### src/rtl/vga_scan_compositor.sv
// Raster timing generator and pixel compositor for a VGA DAC.
// It produces scan coordinates for the sprite ROMs and registers their colour
// response together with the sync and blank signals.
module vga_scan_compositor #(
  parameter int unsigned CLK_DIV = 2,
  parameter int unsigned H_VIS   = 640,
  parameter int unsigned H_FP    = 16,
  parameter int unsigned H_SYNC  = 96,
  parameter int unsigned H_BP    = 48,
  parameter int unsigned V_VIS   = 480,
  parameter int unsigned V_FP    = 10,
  parameter int unsigned V_SYNC  = 2,
  parameter int unsigned V_BP    = 33,
  parameter logic [7:0]  BG_R    = 8'h00,
  parameter logic [7:0]  BG_G    = 8'h00,
  parameter logic [7:0]  BG_B    = 8'h00
) (
  input  logic       clk,
  input  logic       rst,
  output logic [9:0] Q_X,
  output logic [9:0] Q_Y,
  input  logic       spr_visible,
  input  logic [7:0] spr_R,
  input  logic [7:0] spr_G,
  input  logic [7:0] spr_B,
  output logic [7:0] VGA_R,
  output logic [7:0] VGA_G,
  output logic [7:0] VGA_B,
  output logic       VGA_HS,
  output logic       VGA_VS,
  output logic       VGA_BLANK_N,
  output logic       VGA_CLK,
  output logic       frame_start
);

  localparam int unsigned CW       = 10;
  localparam int unsigned DW       = 2;
  localparam int unsigned H_TOTAL  = H_VIS + H_FP + H_SYNC + H_BP;
  localparam int unsigned V_TOTAL  = V_VIS + V_FP + V_SYNC + V_BP;
  localparam int unsigned HS_START = H_VIS + H_FP;
  localparam int unsigned HS_END   = HS_START + H_SYNC;
  localparam int unsigned VS_START = V_VIS + V_FP;
  localparam int unsigned VS_END   = VS_START + V_SYNC;

  logic [DW-1:0] div_cnt;
  logic          pix_en;
  logic          line_end;
  logic          frame_end;
  logic          active;
  logic          hs_n;
  logic          vs_n;

  // Pixel strobe and region decode on the current scan position
  assign pix_en    = (div_cnt == DW'(CLK_DIV - 1));
  assign line_end  = (Q_X == CW'(H_TOTAL - 1));
  assign frame_end = line_end && (Q_Y == CW'(V_TOTAL - 1));
  assign active    = (Q_X < CW'(H_VIS)) && (Q_Y < CW'(V_VIS));
  assign hs_n      = !((Q_X >= CW'(HS_START)) && (Q_X < CW'(HS_END)));
  assign vs_n      = !((Q_Y >= CW'(VS_START)) && (Q_Y < CW'(VS_END)));
  assign VGA_CLK   = pix_en;

  // Clock divider producing one pixel strobe every CLK_DIV clocks
  always_ff @(posedge clk) begin
    if (rst || pix_en) begin
      div_cnt <= '0;
    end else begin
      div_cnt <= div_cnt + DW'(1);
    end
  end

  // Horizontal/vertical scan counters and the frame wrap pulse
  always_ff @(posedge clk) begin
    if (rst) begin
      Q_X         <= '0;
      Q_Y         <= '0;
      frame_start <= 1'b0;
    end else begin
      frame_start <= pix_en && frame_end;
      if (pix_en) begin
        if (line_end) begin
          Q_X <= '0;
          Q_Y <= frame_end ? '0 : Q_Y + CW'(1);
        end else begin
          Q_X <= Q_X + CW'(1);
        end
      end
    end
  end

  // Output stage: syncs, blank and composited colour for the current pixel
  always_ff @(posedge clk) begin
    if (rst) begin
      VGA_R       <= '0;
      VGA_G       <= '0;
      VGA_B       <= '0;
      VGA_HS      <= 1'b1;
      VGA_VS      <= 1'b1;
      VGA_BLANK_N <= 1'b0;
    end else if (pix_en) begin
      VGA_HS      <= hs_n;
      VGA_VS      <= vs_n;
      VGA_BLANK_N <= active;
      if (!active) begin
        // ROM response is untrusted outside the visible area
        VGA_R <= '0;
        VGA_G <= '0;
        VGA_B <= '0;
      end else if (spr_visible) begin
        VGA_R <= spr_R;
        VGA_G <= spr_G;
        VGA_B <= spr_B;
      end else begin
        VGA_R <= BG_R;
        VGA_G <= BG_G;
        VGA_B <= BG_B;
      end
    end
  end

endmodule

### config.mk
export PLATFORM = ihp-sg13g2
export DESIGN_NAME = vga_scan_compositor
export DESIGN_NICKNAME = d
export VERILOG_FILES = /design/src/rtl/vga_scan_compositor.sv
export SDC_FILE = /design/constraint.sdc
export NUM_CORES = 1
export LEC_CHECK = 0
export BUFFER_PORTS_ARGS = -buffer_cell sg13g2_buf_2
export CAP_MARGIN = 20
export CORE_ASPECT_RATIO = 0.5
export CORE_MARGIN = 24
export CORE_UTILIZATION = 57
export CTS_CLUSTER_SIZE = 5
export DETAILED_ROUTE_END_ITERATION = 8
export GPL_ROUTABILITY_DRIVEN = 0
export PLACE_DENSITY = 0.95
export SLEW_MARGIN = 20
export SYNTH_ARGS = -nofsm -noshare
export SYNTH_HDL_FRONTEND = slang
export SYNTH_SLANG_ARGS = --single-unit
### constraint.sdc
create_clock -name clk -period 1.75 [get_ports clk]
set_input_delay 0.175 -clock clk [delete_from_list [all_inputs] [get_ports clk]]
set_output_delay 0.175 -clock clk [all_outputs]
set_load 0.05 [all_outputs]
### ihp-sg13g2_excerpts/config.mk
# Some lines of ihp-sg13g2/config.mk
# A value set with ?= is a default, which the design's own settings replace.
export DONT_USE_CELLS += \
sg13g2_lgcp_1 \
sg13g2_sighold \
sg13g2_slgcp_1 \
sg13g2_dfrbp_2
export IO_PLACER_V ?= Metal2
export IO_PLACER_H ?= Metal3
export MIN_ROUTING_LAYER    ?= Metal2
export MAX_ROUTING_LAYER    ?= Metal5
### ihp-sg13g2_excerpts/tech.lef
# Some lines of ihp-sg13g2/lef/sg13g2_tech.lef
LAYER Metal1
  TYPE ROUTING ;
  DIRECTION HORIZONTAL ;
  PITCH 0.42 ;
  WIDTH 0.16 ;
END Metal1
LAYER Metal2
  TYPE ROUTING ;
  DIRECTION VERTICAL ;
  PITCH 0.48 ;
  WIDTH 0.20 ;
END Metal2
LAYER Metal3
  TYPE ROUTING ;
  DIRECTION HORIZONTAL ;
  PITCH 0.42 ;
  WIDTH 0.20 ;
END Metal3
LAYER Metal4
  TYPE ROUTING ;
  DIRECTION VERTICAL ;
  PITCH 0.48 ;
  WIDTH 0.20 ;
END Metal4
LAYER Metal5
  TYPE ROUTING ;
  DIRECTION HORIZONTAL ;
  PITCH 0.42 ;
  WIDTH 0.20 ;
END Metal5
# Some lines of ihp-sg13g2/lef/sg13g2_stdcell.lef
SITE CoreSite
  CLASS CORE ;
  SIZE 0.48 BY 3.78 ;
END CoreSite
### ihp-sg13g2_excerpts/setRC.tcl
# Some lines of ihp-sg13g2/setRC.tcl
# kohm/um and pF/um, for estimates until the routed wires are extracted.
set_layer_rc -layer Metal2 -resistance 2.53519E-03 -capacitance 1.69121E-04
set_layer_rc -layer Metal3 -resistance 1.54329E-03 -capacitance 1.82832E-04
set_layer_rc -layer Metal4 -resistance 6.31424E-04 -capacitance 1.66454E-04
set_layer_rc -layer Metal5 -resistance 6.84051E-04 -capacitance 8.57431E-05
set_wire_rc -signal -resistance 2.07259E-03 -capacitance 1.73072E-04
set_wire_rc -clock -resistance 2.48603E-03 -capacitance 1.44812E-04
### ihp-sg13g2_excerpts/cells.lib
/* Excerpt of the cell library that the flow read, with its values unchanged. Cells: for some kinds
   of gate, the type with the most instances after synthesis (run 1). Some cells of the worst setup
   path after synthesis (run 1) are included. Some of that path's arcs have their delay table, with
   only the index points near the path's slews and loads. Where several tables fit an arc's edges,
   the slowest sets its delay; tables that set no delay on this path are left out. Further tables
   are examples, with their first few index points only. Other cells, attributes and tables are
   omitted. */
/* ihp-sg13g2/lib/sg13g2_stdcell_typ_1p20V_25C.lib */
library (sg13g2_stdcell_typ_1p20V_25C) {
  delay_model : table_lookup;
  capacitive_load_unit (1,pf);
  leakage_power_unit : "1pW";
  time_unit : "1ns";
  voltage_unit : "1V";
  input_threshold_pct_fall : 50;
  input_threshold_pct_rise : 50;
  nom_temperature : 25;
  nom_voltage : 1.2;
  output_threshold_pct_fall : 50;
  output_threshold_pct_rise : 50;
  slew_lower_threshold_pct_fall : 20;
  slew_lower_threshold_pct_rise : 20;
  slew_upper_threshold_pct_fall : 80;
  slew_upper_threshold_pct_rise : 80;
  operating_conditions (sg13g2_stdcell_typ_1p20V_25C) {
    process : 1;
    temperature : 25;
    voltage : 1.2;
  }
  power_lut_template (POWER_7x7ds1) {
    variable_1 : input_transition_time;
    variable_2 : total_output_net_capacitance;
  }
  lu_table_template (TIMING_DELAY_7x7ds1) {
    variable_1 : input_net_transition;
    variable_2 : total_output_net_capacitance;
  }
  power_lut_template (passive_POWER_7x1ds1) {
    variable_1 : input_transition_time;
  }
  cell (sg13g2_a21oi_1) {
    area : 9.072;
    cell_leakage_power : 114.477;
    pin (Y) {
      direction : "output";
      function : "!((A1*A2)+B1)";
      max_capacitance : 0.3;
    }
    pin (A1) {
      direction : "input";
      capacitance : 0.00301392;
      rise_capacitance : 0.00298592;
      fall_capacitance : 0.00304192;
    }
    pin (A2) {
      direction : "input";
      capacitance : 0.00304949;
      rise_capacitance : 0.00309582;
      fall_capacitance : 0.00300316;
    }
    pin (B1) {
      direction : "input";
      capacitance : 0.00287829;
      rise_capacitance : 0.0029488;
      fall_capacitance : 0.00280779;
    }
  }
  cell (sg13g2_buf_4) {
    area : 14.5152;
    pin (X) {
      direction : "output";
      function : "A";
      max_capacitance : 1.2;
      timing () {
        related_pin : "A";
        timing_sense : positive_unate;
        timing_type : combinational;
        cell_fall (TIMING_DELAY_7x7ds1) {
          index_1 ("0.0186, 0.0966, 0.174");
          index_2 ("0.001, 0.0936, 0.156");
          values ( \
            "0.0624446, 0.126646, 0.162059", \
            "0.0998451, 0.165055, 0.200625", \
            "0.124525, 0.191821, 0.227359" \
          );
        }
      }
    }
    pin (A) {
      direction : "input";
      capacitance : 0.00370215;
      rise_capacitance : 0.0038592;
      fall_capacitance : 0.00354511;
    }
  }
  cell (sg13g2_dfrbpq_1) {
    area : 48.9888;
    cell_leakage_power : 510.516;
    pin (Q) {
      direction : "output";
      function : "IQ";
      max_capacitance : 0.3;
      timing () {
        related_pin : "CLK";
        timing_sense : non_unate;
        timing_type : rising_edge;
        cell_rise (TIMING_DELAY_7x7ds1) {
          index_1 ("0.0186, 0.0966, 0.174");
          index_2 ("0.0648, 0.108, 0.18");
          values ( \
            "0.336742, 0.456284, 0.655461", \
            "0.374646, 0.494267, 0.693571", \
            "0.400172, 0.519756, 0.718981" \
          );
        }
      }
    }
    pin (CLK) {
      direction : "input";
      capacitance : 0.00276968;
      rise_capacitance : 0.00296935;
      fall_capacitance : 0.00253673;
      internal_power () {
        rise_power (passive_POWER_7x1ds1) {
          index_1 ("0.0186, 0.0966, 0.174");
          values ( \
            "0.0110468, 0.0106605, 0.0106869" \
          );
        }
      }
    }
    pin (D) {
      direction : "input";
      capacitance : 0.00141962;
      rise_capacitance : 0.00140953;
      fall_capacitance : 0.00142972;
    }
    pin (RESET_B) {
      direction : "input";
      capacitance : 0.00508666;
      rise_capacitance : 0.00509659;
      fall_capacitance : 0.00507838;
    }
    ff (IQ,IQN) {
      clear : "RESET_B'";
      clocked_on : "CLK";
      next_state : "D";
    }
  }
  cell (sg13g2_mux2_1) {
    area : 18.144;
    pin (X) {
      direction : "output";
      function : "(!S*A0)+(S*A1)";
      max_capacitance : 0.3;
      timing () {
        related_pin : "S";
        timing_sense : negative_unate;
        timing_type : combinational;
        when : "(A0 * !A1)";
        cell_fall (TIMING_DELAY_7x7ds1) {
          index_1 ("0.0966, 0.174");
          index_2 ("0.001, 0.0234, 0.039");
          values ( \
            "0.171992, 0.237997, 0.274246", \
            "0.193266, 0.259153, 0.295551" \
          );
        }
      }
    }
    pin (A0) {
      direction : "input";
      capacitance : 0.00278055;
      rise_capacitance : 0.00282301;
      fall_capacitance : 0.00273808;
    }
    pin (A1) {
      direction : "input";
      capacitance : 0.00288461;
      rise_capacitance : 0.0029269;
      fall_capacitance : 0.00284232;
    }
    pin (S) {
      direction : "input";
      capacitance : 0.00505031;
      rise_capacitance : 0.00509659;
      fall_capacitance : 0.00500403;
    }
  }
  cell (sg13g2_nand3_1) {
    area : 9.072;
    cell_leakage_power : 87.1848;
    pin (Y) {
      direction : "output";
      function : "!(A*B*C)";
      max_capacitance : 0.3;
      internal_power () {
        related_pin : "C";
        rise_power (POWER_7x7ds1) {
          index_1 ("0.0186, 0.0966");
          index_2 ("0.001, 0.0234");
          values ( \
            "0.00232837, 0.00234017", \
            "0.00211818, 0.00223454" \
          );
        }
      }
    }
    pin (A) {
      direction : "input";
      capacitance : 0.00287977;
      rise_capacitance : 0.00291574;
      fall_capacitance : 0.0028438;
    }
    pin (B) {
      direction : "input";
      capacitance : 0.00300949;
      rise_capacitance : 0.00311491;
      fall_capacitance : 0.00290407;
    }
    pin (C) {
      direction : "input";
      capacitance : 0.00297917;
      rise_capacitance : 0.00310025;
      fall_capacitance : 0.00285809;
    }
  }
  cell (sg13g2_nand4_1) {
    area : 10.8864;
    pin (Y) {
      direction : "output";
      function : "!(A*B*C*D)";
      max_capacitance : 0.3;
      timing () {
        related_pin : "C";
        timing_sense : negative_unate;
        timing_type : combinational;
        cell_fall (TIMING_DELAY_7x7ds1) {
          index_1 ("0.174, 0.3294, 0.6408");
          index_2 ("0.001, 0.0234");
          values ( \
            "0.122763, 0.31317", \
            "0.149237, 0.359991", \
            "0.184844, 0.43981" \
          );
        }
      }
    }
    pin (A) {
      direction : "input";
      capacitance : 0.00287103;
      rise_capacitance : 0.00290247;
      fall_capacitance : 0.00283958;
    }
    pin (B) {
      direction : "input";
      capacitance : 0.00301034;
      rise_capacitance : 0.00310698;
      fall_capacitance : 0.00291369;
    }
    pin (C) {
      direction : "input";
      capacitance : 0.00302907;
      rise_capacitance : 0.00313842;
      fall_capacitance : 0.00291972;
    }
    pin (D) {
      direction : "input";
      capacitance : 0.00299934;
      rise_capacitance : 0.00312127;
      fall_capacitance : 0.00287742;
    }
  }
  cell (sg13g2_nor4_2) {
    area : 21.7728;
    pin (Y) {
      direction : "output";
      function : "!(A+B+C+D)";
      max_capacitance : 0.6;
      timing () {
        related_pin : "C";
        timing_sense : negative_unate;
        timing_type : combinational;
        cell_rise (TIMING_DELAY_7x7ds1) {
          index_1 ("0.0186, 0.0966, 0.174");
          index_2 ("0.001, 0.0468, 0.078");
          values ( \
            "0.0914896, 0.366506, 0.550948", \
            "0.115165, 0.392629, 0.577629", \
            "0.13108, 0.416917, 0.602156" \
          );
        }
      }
    }
    pin (A) {
      direction : "input";
      capacitance : 0.00575888;
      rise_capacitance : 0.00569235;
      fall_capacitance : 0.0058254;
    }
    pin (B) {
      direction : "input";
      capacitance : 0.00571716;
      rise_capacitance : 0.00569981;
      fall_capacitance : 0.0057345;
    }
    pin (C) {
      direction : "input";
      capacitance : 0.00567206;
      rise_capacitance : 0.00570015;
      fall_capacitance : 0.00564397;
    }
    pin (D) {
      direction : "input";
      capacitance : 0.00553397;
      rise_capacitance : 0.00571868;
      fall_capacitance : 0.00534926;
    }
  }
  cell (sg13g2_or4_1) {
    area : 14.5152;
    pin (X) {
      direction : "output";
      function : "(A+B+C+D)";
      max_capacitance : 0.3;
      timing () {
        related_pin : "C";
        timing_sense : positive_unate;
        timing_type : combinational;
        cell_fall (TIMING_DELAY_7x7ds1) {
          index_1 ("0.174, 0.3294");
          index_2 ("0.001, 0.0234");
          values ( \
            "0.213231, 0.301363", \
            "0.247228, 0.338341" \
          );
        }
      }
    }
    pin (A) {
      direction : "input";
      capacitance : 0.00258785;
      rise_capacitance : 0.00260102;
      fall_capacitance : 0.00257468;
    }
    pin (B) {
      direction : "input";
      capacitance : 0.00249715;
      rise_capacitance : 0.00253225;
      fall_capacitance : 0.00246206;
    }
    pin (C) {
      direction : "input";
      capacitance : 0.00246439;
      rise_capacitance : 0.00251537;
      fall_capacitance : 0.00241342;
    }
    pin (D) {
      direction : "input";
      capacitance : 0.00238229;
      rise_capacitance : 0.00248657;
      fall_capacitance : 0.00227801;
    }
  }
}
Cells and area after synthesis (run 1), for the excerpt's cell types
{ "synth_cell_usage": {"columns": ["lib_cell", "n", "area_um2"], "rows": [
  ["dfrbpq_1", 50, 2449.4],
  ["nand3_1", 33, 299.4],
  ["a21oi_1", 31, 281.2],
  ["nand4_1", 7, 76.2],
  ["nor4_2", 3, 65.3],
  ["mux2_1", 3, 54.4],
  ["or4_1", 2, 29.0],
  ["buf_4", 1, 14.5],
  ["other types (21)", 131, 1175.7],
  ["total", 261, 4445.3]
]} }

Cell delays on the worst setup path before layout (run 1)
OpenSTA, ideal clock, no wires.
{ "synth_launch": {"path_type": "register to register", "launch_clock_arrival_ns": 0.0000} }
{ "synth_path_arcs": {"columns": ["lib_cell", "arc", "edges", "input_transition_ns", "output_load_pF", "arc_delay_ns", "out_arrival_ns"], "rows": [
  ["dfrbpq_1", "CLK to Q", "rise to rise", 0.0000, 0.0675, 0.3352, 0.3352],
  ["nand4_1", "C to Y", "rise to fall", 0.2800, 0.0141, 0.2602, 0.5954],
  ["or4_1", "C to X", "fall to fall", 0.2204, 0.0036, 0.2335, 0.8289],
  ["buf_4", "A to X", "fall to fall", 0.0464, 0.0237, 0.0916, 0.9205],
  ["nor4_2", "C to Y", "fall to rise", 0.0337, 0.0051, 0.1207, 1.0412],
  ["mux2_1", "S to X", "rise to fall", 0.1319, 0.0014, 0.1830, 1.2242]
]} }
{ "synth_capture": {"t_arrival_ns": 1.2242, "required_time_ns": 1.6280, "path_slack_ns": 0.4038} }

==> flow_metrics.py, run 1 <==
metrics = {
    "critical_path": {
        "cp.required_ns": 1.84,
        "r2r_slack_ns": 0.28,
        "crit_fanout": 8,
        "endpoint_kind": "register",
        "cp.arrival_ns": 1.55,
        "r2r-end": "VGA_B[1]$_SDFFE_PP0P_",
        "critPathLaunchType": "register",
        "crit_type": "reg -> reg",
        "reg2reg_from": "div_cnt[1]$_SDFF_PP0_",
        "worstRegToRegCells": 6,
    },
    "grt": {
        "antenna_found_initial": 0,
        "track_usage": 0.0726,
        "grt_pass1_vias": 2242,
        "grt_max_degree": 9,
        "grt_pass1_wl_um": 15900,
        "grt_overflow": 0,
    },
    "clocking": {
        "clk_latency_ns": 0.23,
        "htree_levels": 3,
        "ctsHoldBuffers": 0,
        "cts_inserted_buffers": 9,
        "cts_tree": "done",
        "postCtsSetupRepairBufs": 0,
        "clkSlewWorstSetupHoldPaths_ns": 0.05,
        "cts_resized": 0,
        "cts.sinks": 50,
        "clock_path_buffers": 2,
        "root_buffer": "buf_4",
    },
    "drt": {
        "wl_metal3_um": 4060,
        "drt-total-wl_um": 10200,
        "viasPerCell": 5.76,
        "post_drt_wl_per_cell_um": 25.6,
        "drtIter0Drc": 202,
        "dr_wl_metal4_um": 393,
        "route.detailed.drc": 0,
        "routed.top_layer": "Metal5",
        "vias": 2304,
        "wl_metal2_um": 5740,
        "dr.pass1.iters": 4,
        "ant_nets": 0,
    },
    "synth": {
        "synth_xor_area_frac": 0.0261,
        "yosys.area_share.simple": 0.264,
        "synth_cells": 261,
        "yosysTopAreaCell": "dfrbpq_1",
        "synth_commonest_cells": "dfrbpq_1 (50), nand3_1 (33), a21oi_1 (31), nand2_1 (31), buf_1 (15)",
        "synth_warnings": 1,
        "synthesis.area_sq_mm": 0.00445,
        "ys_ff_latch": 50,
        "synth.most_common_cell": "dfrbpq_1",
        "synth_comb_area_leader": "simple AND/OR/NAND/NOR gates",
        "synth_top_area_share": 0.551,
        "yosysSeqAreaShare": 0.551,
        "synth-compound-area-share": 0.0992,
        "synth_flop_cell": "dfrbpq_1",
        "avgSynthCellArea_sq_um": 17.0,
        "synth.area.top_cells": "dfrbpq_1 (55%), nand3_1 (6.7%), a21oi_1 (6.3%)",
        "synth_mux_area_frac": 0.0122,
        "synth_cell_types": 29,
    },
    "worst_hold_path": {
        "hp-start": "spr_B[7]",
        "hold_end": "VGA_B[7]$_SDFFE_PP0P_",
        "min_path_cells": 3,
        "hold_class": "in -> reg",
    },
    "timing": {
        "whs_ns": 0.123,
        "skew_ns": 0.00813,
        "tns_ns": 0,
        "hold_violations": 0,
        "drv_fanout": 0,
        "max_freq_mhz": 682,
        "min_period_ns": 1.47,
        "slew-limit-headroom": 0.841,
        "worst_pin_slew_ns": 0.399,
        "fin_crit_sh": 0.838,
        "grt_setup_unrepaired": "false",
        "final-setup-viol-count": 0,
        "drv_slew": 0,
    },
    "floorplanning": {
        "initial_core_util": 0.628,
        "io_pins": 76,
        "die_x_um": 173,
        "dieArea_sq_mm": 0.0191,
        "die_h_um": 110,
        "n_tap_cell": 0,
        "core_area_sq_mm": 0.00708,
        "num_rows": 15,
    },
    "finish": {
        "stdcell_area_sq_mm": 0.00562,
        "layout.cells.non_filler": 400,
        "fillers": 300,
        "layout-drive-gt1-share": 0.218,
        "final_nets": 423,
        "fin_util": 0.794,
        "area_growth_pct": 26.4,
        "n_antenna_cell": 0,
    },
    "power": {
        "p_per_area_mw_per_mm2": 389,
        "ir_drop_v": 0.00846,
        "power.leakage_nw": 119,
    },
    "place": {
        "place_inst": 385,
        "dpl-instance-area_sq_mm": 0.00546,
        "dp.final_hpwl_um": 8280,
        "portBuffers": 75,
    },
    "run": {
        "drv_cap": 0,
    },
    "run_status": {
        "outcome": "finished, final reports clean",
    },
}
where the power goes:
part	internal [W]	switching, W
sequential	0.00157	0.0000115
combinational	0.0000463	0.000109
clock	0.000200	0.000252
total	0.00181	0.000372
placed cells by master (no fill, tap or decap), types with 3 or more instances in the layout:
cell type	instances
a21oi_1	31
a221oi_1	3
and2_1	6
buf_1	18
buf_2	75
buf_4	9
dfrbpq_1	50
inv_1	15
mux2_1	3
nand2_1	31
nand2b_1	4
nand3_1	33
nand3b_1	6
nand4_1	7
nor2_1	13
nor2b_1	3
nor3_1	6
nor4_1	4
nor4_2	3
o21ai_1	10
or2_1	3
or3_1	4
tiehi	50
xnor2_1	5
xor2_1	3
worst max-delay path, stage by stage (launching register included):
cell and delay [ns]:
dfrbpq_1 0.19, nand2b_1 0.22, inv_1 0.20, and3_1 0.25, buf_1 0.21, nand3_1 0.12, a21oi_1 0.12
sequential cells by signal, summed over array words and instances (netlist names):
register     count
Q_X             10
Q_Y             10
VGA_B            8
VGA_BLANK_N      1
VGA_G            8
VGA_HS           1
VGA_R            8
VGA_VS           1
div_cnt          2
frame_start      1
area by class of cell:
type,count,area [sq um],area share
multi-input combinational,183,1780,0.317
timing repair buffer,93,811,0.144
inverter,9,49.0,0.00872
sequential,50,2450,0.436
tie,50,363,0.0646
clock buffer,9,131,0.0232
clock inverter,6,32.7,0.00581
metal layers:
layer,vias to the layer above,GRT usage
Metal5,-,0
Metal3,80,0.103
Metal2,1046,0.199
Metal1,1173,-
Metal4,5,0.000936
kinds of logic (layout without fill, tap and decap cells):
logic type,Yosys count,in the layout
other cells,1,50
flops,50,50
mux,3,3
xor+xnor,8,8
buf+inv,27,117
simple gates,126,126
compound gates,46,46
metrics by stage:
step / total power, W / setup slack (ns)
2_1_floorplan: 0.00169 / 0.404
3_3_place_gp: 0.00174 / 0.418
3_5_place_dp: 0.00175 / 0.319
4_1_cts: 0.00219 / 0.307
5_1_grt: 0.00226 / 0.134
6_report: 0.00218 / 0.283
how the worst max path moves through the flow:
stage | startpoint | to | depth (start not counted)
final | div_cnt[1]$_SDFF_PP0_ | VGA_B[1]$_SDFFE_PP0P_ | 6
after global routing | div_cnt[1]$_SDFF_PP0_ | VGA_G[2]$_SDFFE_PP0P_ | 6
after CTS | div_cnt[1]$_SDFF_PP0_ | VGA_B[1]$_SDFFE_PP0P_ | 6
after detailed placement | Q_X[2]$_SDFFE_PP0P_ | Q_Y[2]$_SDFFE_PP0P_ | 5
after global placement | div_cnt[1]$_SDFF_PP0_ | VGA_R[2]$_SDFFE_PP0P_ | 6
after floorplan | Q_X[2]$_SDFFE_PP0P_ | Q_Y[6]$_SDFFE_PP0P_ | 5
(Power assumes the default switching activity.)
==> inputs of run 2 (changes only) <==
Settings changed: CORE_UTILIZATION 57 to 47, PLACE_DENSITY 0.95 to 0.89.
Clock period 1.75 ns to 1.2 ns, I/O delays scaled along.
==> run 2 against run 1 <==
- combinational power grew 53%
- worst hold slack lost 0.059 ns
- first-iteration DRC count fell by 44%
- non-clock buffer count up 30
- sequential share of layout area down 1.7 points
- largest cell class unchanged
==> flow_metrics.py, run 2 (same netlist as run 1, synthesis figures left out) <==
metrics = {
    "floorplanning": {
        "die_h_um": 117,
        "io_pins": 76,
        "num_rows": 17,
        "n_tap_cell": 0,
        "core_area_sq_mm": 0.00882,
        "die_x_um": 186,
        "dieArea_sq_mm": 0.0217,
        "initial_core_util": 0.504,
    },
    "clocking": {
        "htree_levels": 3,
        "clock_path_buffers": 2,
        "clk_latency_ns": 0.23,
        "cts.sinks": 50,
        "clkSlewWorstSetupHoldPaths_ns": 0.05,
        "root_buffer": "buf_4",
        "cts_tree": "done",
        "ctsHoldBuffers": 0,
        "cts_inserted_buffers": 9,
    },
    "critical_path": {
        "crit_fanout": 6,
        "critPathLaunchType": "register",
        "crit_type": "reg -> reg",
        "endpoint_kind": "register",
        "cp.required_ns": 1.29,
        "reg2reg_from": "Q_X[1]$_SDFFE_PP0P_",
        "crit_start": "Q_X[1]$_SDFFE_PP0P_",
        "cp.arrival_ns": 1.28,
    },
    "drt": {
        "dr.pass1.iters": 4,
        "drt-total-wl_um": 10500,
        "ant_nets": 0,
        "drtIter0Drc": 114,
        "vias": 2344,
        "route.detailed.drc": 0,
        "viasPerCell": 5.44,
        "post_drt_wl_per_cell_um": 24.3,
    },
    "place": {
        "portBuffers": 75,
        "pre_cts_ws_ns": -0.0627,
        "place_inst": 406,
        "dp.final_hpwl_um": 8330,
    },
    "finish": {
        "layout.cells.non_filler": 431,
        "final_nets": 453,
        "layout_common_cells": "buf_2 (78), tiehi (50), buf_1 (43), dfrbpq_1 (40), nand3_1 (33)",
        "layout-drive-gt1-share": 0.246,
        "n_antenna_cell": 0,
        "area_growth_pct": 32.7,
        "fillers": 413,
        "mostFrequentLayoutCell": "buf_2",
        "largestRegisters": "Q_X x10, Q_Y x10",
    },
    "timing": {
        "layout_setup_ws_ns": 0.0103,
        "tns_ns": 0,
        "skew_ns": 0.00455,
        "max_freq_mhz": 841,
        "min_period_ns": 1.19,
        "fin_crit_sh": 0.991,
        "drv_fanout": 0,
        "slew-limit-headroom": 0.903,
        "whs_ns": 0.0641,
        "drv_slew": 0,
        "final-setup-viol-count": 0,
        "worst_pin_slew_ns": 0.242,
        "hold_violations": 0,
    },
    "grt": {
        "track_usage": 0.0637,
        "grt_pass1_vias": 2368,
        "grt_overflow": 0,
        "grt_pass1_wl_um": 15900,
        "grt_max_degree": 9,
        "antenna_found_initial": 0,
    },
    "run_status": {
        "outcome": "finished, final reports clean",
    },
    "power": {
        "power.leakage_nw": 217,
        "ir_drop_v": 0.00578,
        "p_per_area_mw_per_mm2": 544,
    },
    "run": {
        "drv_cap": 0,
    },
    "worst_hold_path": {
        "hp-start": "spr_B[2]",
        "hold_class": "in -> reg",
    },
}
run 2: cell type report:
cell class / instances / area [sq um] / share of cell area
Sequential cell: 50 / 2470 / 0.418
Multi-Input combinational cell: 183 / 1790 / 0.304
Timing Repair Buffer: 123 / 1060 / 0.179
Tie cell: 50 / 363 / 0.0615
Clock buffer: 10 / 138 / 0.0234
Inverter: 9 / 49.0 / 0.00831
Clock inverter: 6 / 32.7 / 0.00554
run 2: routing by layer:
| metal | routed length, um | up-vias | global-route usage |
|---|---|---|---|
| Metal4 | 326 | 0 | 0.00102 |
| Metal1 | - | 1237 | - |
| Metal2 | 6320 | 1042 | 0.180 |
| Metal5 | 0 | - | 0 |
| Metal3 | 3810 | 65 | 0.0845 |
run 2: worst paths after layout:
path / endpoint / slack (ns) / cells past startpoint
max reg2reg: Q_Y[3]$_SDFFE_PP0P_ / 0.01 / 6
min: VGA_B[2]$_SDFFE_PP0P_ / 0.06 / 3
max: Q_Y[3]$_SDFFE_PP0P_ / 0.01 / 6
min reg2reg: div_cnt[1]$_SDFF_PP0_ / 0.29 / 1
run 2: repair_timing:
action	4_1_cts	5_1_grt
pin swaps	3	4
gates cloned	0	0
endpoints found under the setup margin	6	21
gates resized for setup	1	5
setup buffers	3	6
run 2: critical path: stages, from the launching register on:
cell and delay, ns:
dfrbpq_2 0.22, nand4_1 0.11, buf_2 0.13, or4_1 0.19, buf_4 0.10, or3_1 0.16, a221oi_1 0.14
run 2: report_power, final:
group / total, W / internal [W] / switching [W]
clock network: 0.000671 / 0.000301 / 0.000370
registers: 0.00230 / 0.00229 / 0.0000147
logic: 0.000237 / 0.0000736 / 0.000164
run 2: per-stage QoR:
step	utilization	instance area, sq um	total power, W
after floorplan	-	4820	0.00247
after global routing	0.668	5900	0.00331
after detailed placement	0.638	5630	0.00256
after CTS	0.661	5830	0.00322
after global placement	0.638	5630	0.00255
final	0.668	5900	0.00321
==> inputs of run 3 (changes only) <==
Settings changed: CORE_UTILIZATION 47 to 57, PLACE_DENSITY 0.89 to 0.95.
Clock period 1.2 ns to 1.48 ns, I/O delays scaled along.
==> run 3 against run 2 <==
- highest routed layer unchanged
- combinational power down 22%
- total power down 19%
- cell count down 5.6%
- via count about the same
- global-route usage up 0.94 points
- routed wire length down 1.7%
- worst hold slack worse by 0.00086 ns
==> flow_metrics.py, run 3 (same netlist as run 1, synthesis figures left out) <==
metrics = {
    "run_status": {
        "outcome": "finished, final reports clean",
    },
    "clocking": {
        "root_buffer": "buf_4",
        "cts_tree": "done",
        "postCtsSetupRepairBufs": 0,
        "cts.sinks": 50,
        "htree_levels": 3,
        "clk_latency_ns": 0.24,
        "ctsHoldBuffers": 0,
        "clkSlewWorstSetupHoldPaths_ns": 0.05,
        "cts_resized": 0,
        "cts_inserted_buffers": 9,
        "clock_path_buffers": 2,
    },
    "floorplanning": {
        "io_pins": 76,
        "n_tap_cell": 0,
        "num_rows": 15,
        "die_x_um": 173,
        "die_h_um": 110,
        "initial_core_util": 0.628,
        "dieArea_sq_mm": 0.0191,
        "core_area_sq_mm": 0.00708,
    },
    "power": {
        "power.leakage_nw": 120,
        "p_per_area_mw_per_mm2": 455,
        "ir_drop_v": 0.00781,
    },
    "drt": {
        "post_drt_wl_per_cell_um": 25.3,
        "drt-total-wl_um": 10300,
        "drtIter0Drc": 187,
        "route.detailed.drc": 0,
        "vias": 2346,
        "wl_metal3_um": 4160,
        "dr.pass1.iters": 4,
        "wl_metal2_um": 5520,
        "dr_wl_metal4_um": 595,
        "ant_nets": 0,
        "routed.top_layer": "Metal4",
        "viasPerCell": 5.76,
    },
    "timing": {
        "drv_fanout": 0,
        "min_period_ns": 1.36,
        "skew_ns": 0.00381,
        "fin_crit_sh": 0.922,
        "slew-limit-headroom": 0.855,
        "hold_violations": 0,
        "final-setup-viol-count": 0,
        "max_freq_mhz": 733,
        "grt_setup_unrepaired": "false",
        "drv_slew": 0,
        "tns_ns": 0,
        "worst_pin_slew_ns": 0.364,
    },
    "critical_path": {
        "critPathLaunchType": "register",
        "crit_type": "reg -> reg",
        "path_cells": "nand4_1, or4_1, nor4_2, mux2_1",
        "endpoint_kind": "register",
        "cp.required_ns": 1.61,
        "cp_slowest_cell": "or4_1",
        "cp.arrival_ns": 1.49,
        "critPathMaxStageDelay_ns": 0.36,
        "path_buf_inv": 0,
        "crit_fanout": 6,
        "cp_top_family": "simple AND/OR/NAND/NOR gates",
    },
    "grt": {
        "grt_max_degree": 9,
        "grt_pass1_vias": 2305,
        "grt_overflow": 0,
        "grt_pass1_wl_um": 15900,
        "antenna_found_initial": 0,
        "track_usage": 0.0731,
    },
    "run": {
        "drv_cap": 0,
    },
    "finish": {
        "mostFrequentLayoutCell": "buf_2",
        "stdcell_area_sq_mm": 0.00567,
        "layout-drive-gt1-share": 0.216,
        "layout_common_cells": "buf_2 (76), dfrbpq_1 (50), tiehi (50), nand3_1 (33)",
        "n_antenna_cell": 0,
        "fin_util": 0.802,
        "area_growth_pct": 27.6,
        "final_nets": 430,
        "largestRegisters": "Q_X x10, Q_Y x10",
    },
    "place": {
        "dp.final_hpwl_um": 8390,
        "dpl-instance-area_sq_mm": 0.00548,
        "portBuffers": 75,
    },
    "worst_hold_path": {
        "hold_class": "in -> reg",
    },
}
[run 3: cell types whose count changed in the layout (fill, tap and decap cells not counted), sizes merged]
cell	change
buf	-24
[run 3: worst paths after layout]
path | from | cells after the start | to | slack (ns)
setup reg to reg | Q_X[0]$_SDFFE_PP0P_ | 4 | Q_Y[6]$_SDFFE_PP0P_ | 0.12
hold reg to reg | div_cnt[0]$_SDFF_PP0_ | 1 | div_cnt[0]$_SDFF_PP0_ | 0.29
setup / recovery | Q_X[0]$_SDFFE_PP0P_ | 4 | Q_Y[6]$_SDFFE_PP0P_ | 0.12
hold / removal | rst | 2 | Q_Y[5]$_SDFFE_PP0P_ | 0.06
[run 3: routing by layer]
metal / global-route usage / vias up
Metal1: - / 1184
Metal2: 0.196 / 1051
Metal3: 0.107 / 111
Metal4: 0 / 0
Metal5: 0 / -
[run 3: stage by stage]
stage                     std cells  hold slack, ns  worst slack [ns]  total power (W)
after detailed placement        388           0.273            0.0448          0.00207
after global placement          388           0.270             0.184          0.00206
after global routing            407          0.0383            0.0219          0.00267
final                           407          0.0632             0.115          0.00258
after CTS                       403          0.0593            0.0306          0.00259
after floorplan                 310           0.208             0.134          0.00200
[run 3: area by class of cell]
cell class	count	area [sq um]
multi-input cells	183	1780
repair buffers	100	864
inverters	9	49.0
clock buffers	9	131
flip-flops and latches	50	2450
tie cells	50	363
fillers	283	1400
clock inverters	6	32.7
[run 3: power breakdown]
| group | total [W] | switching [W] | internal, W |
|---|---|---|---|
| Combinational | 0.000184 | 0.000128 | 0.0000558 |
| Sequential | 0.00186 | 0.0000135 | 0.00185 |
| Clock | 0.000534 | 0.000298 | 0.000236 |
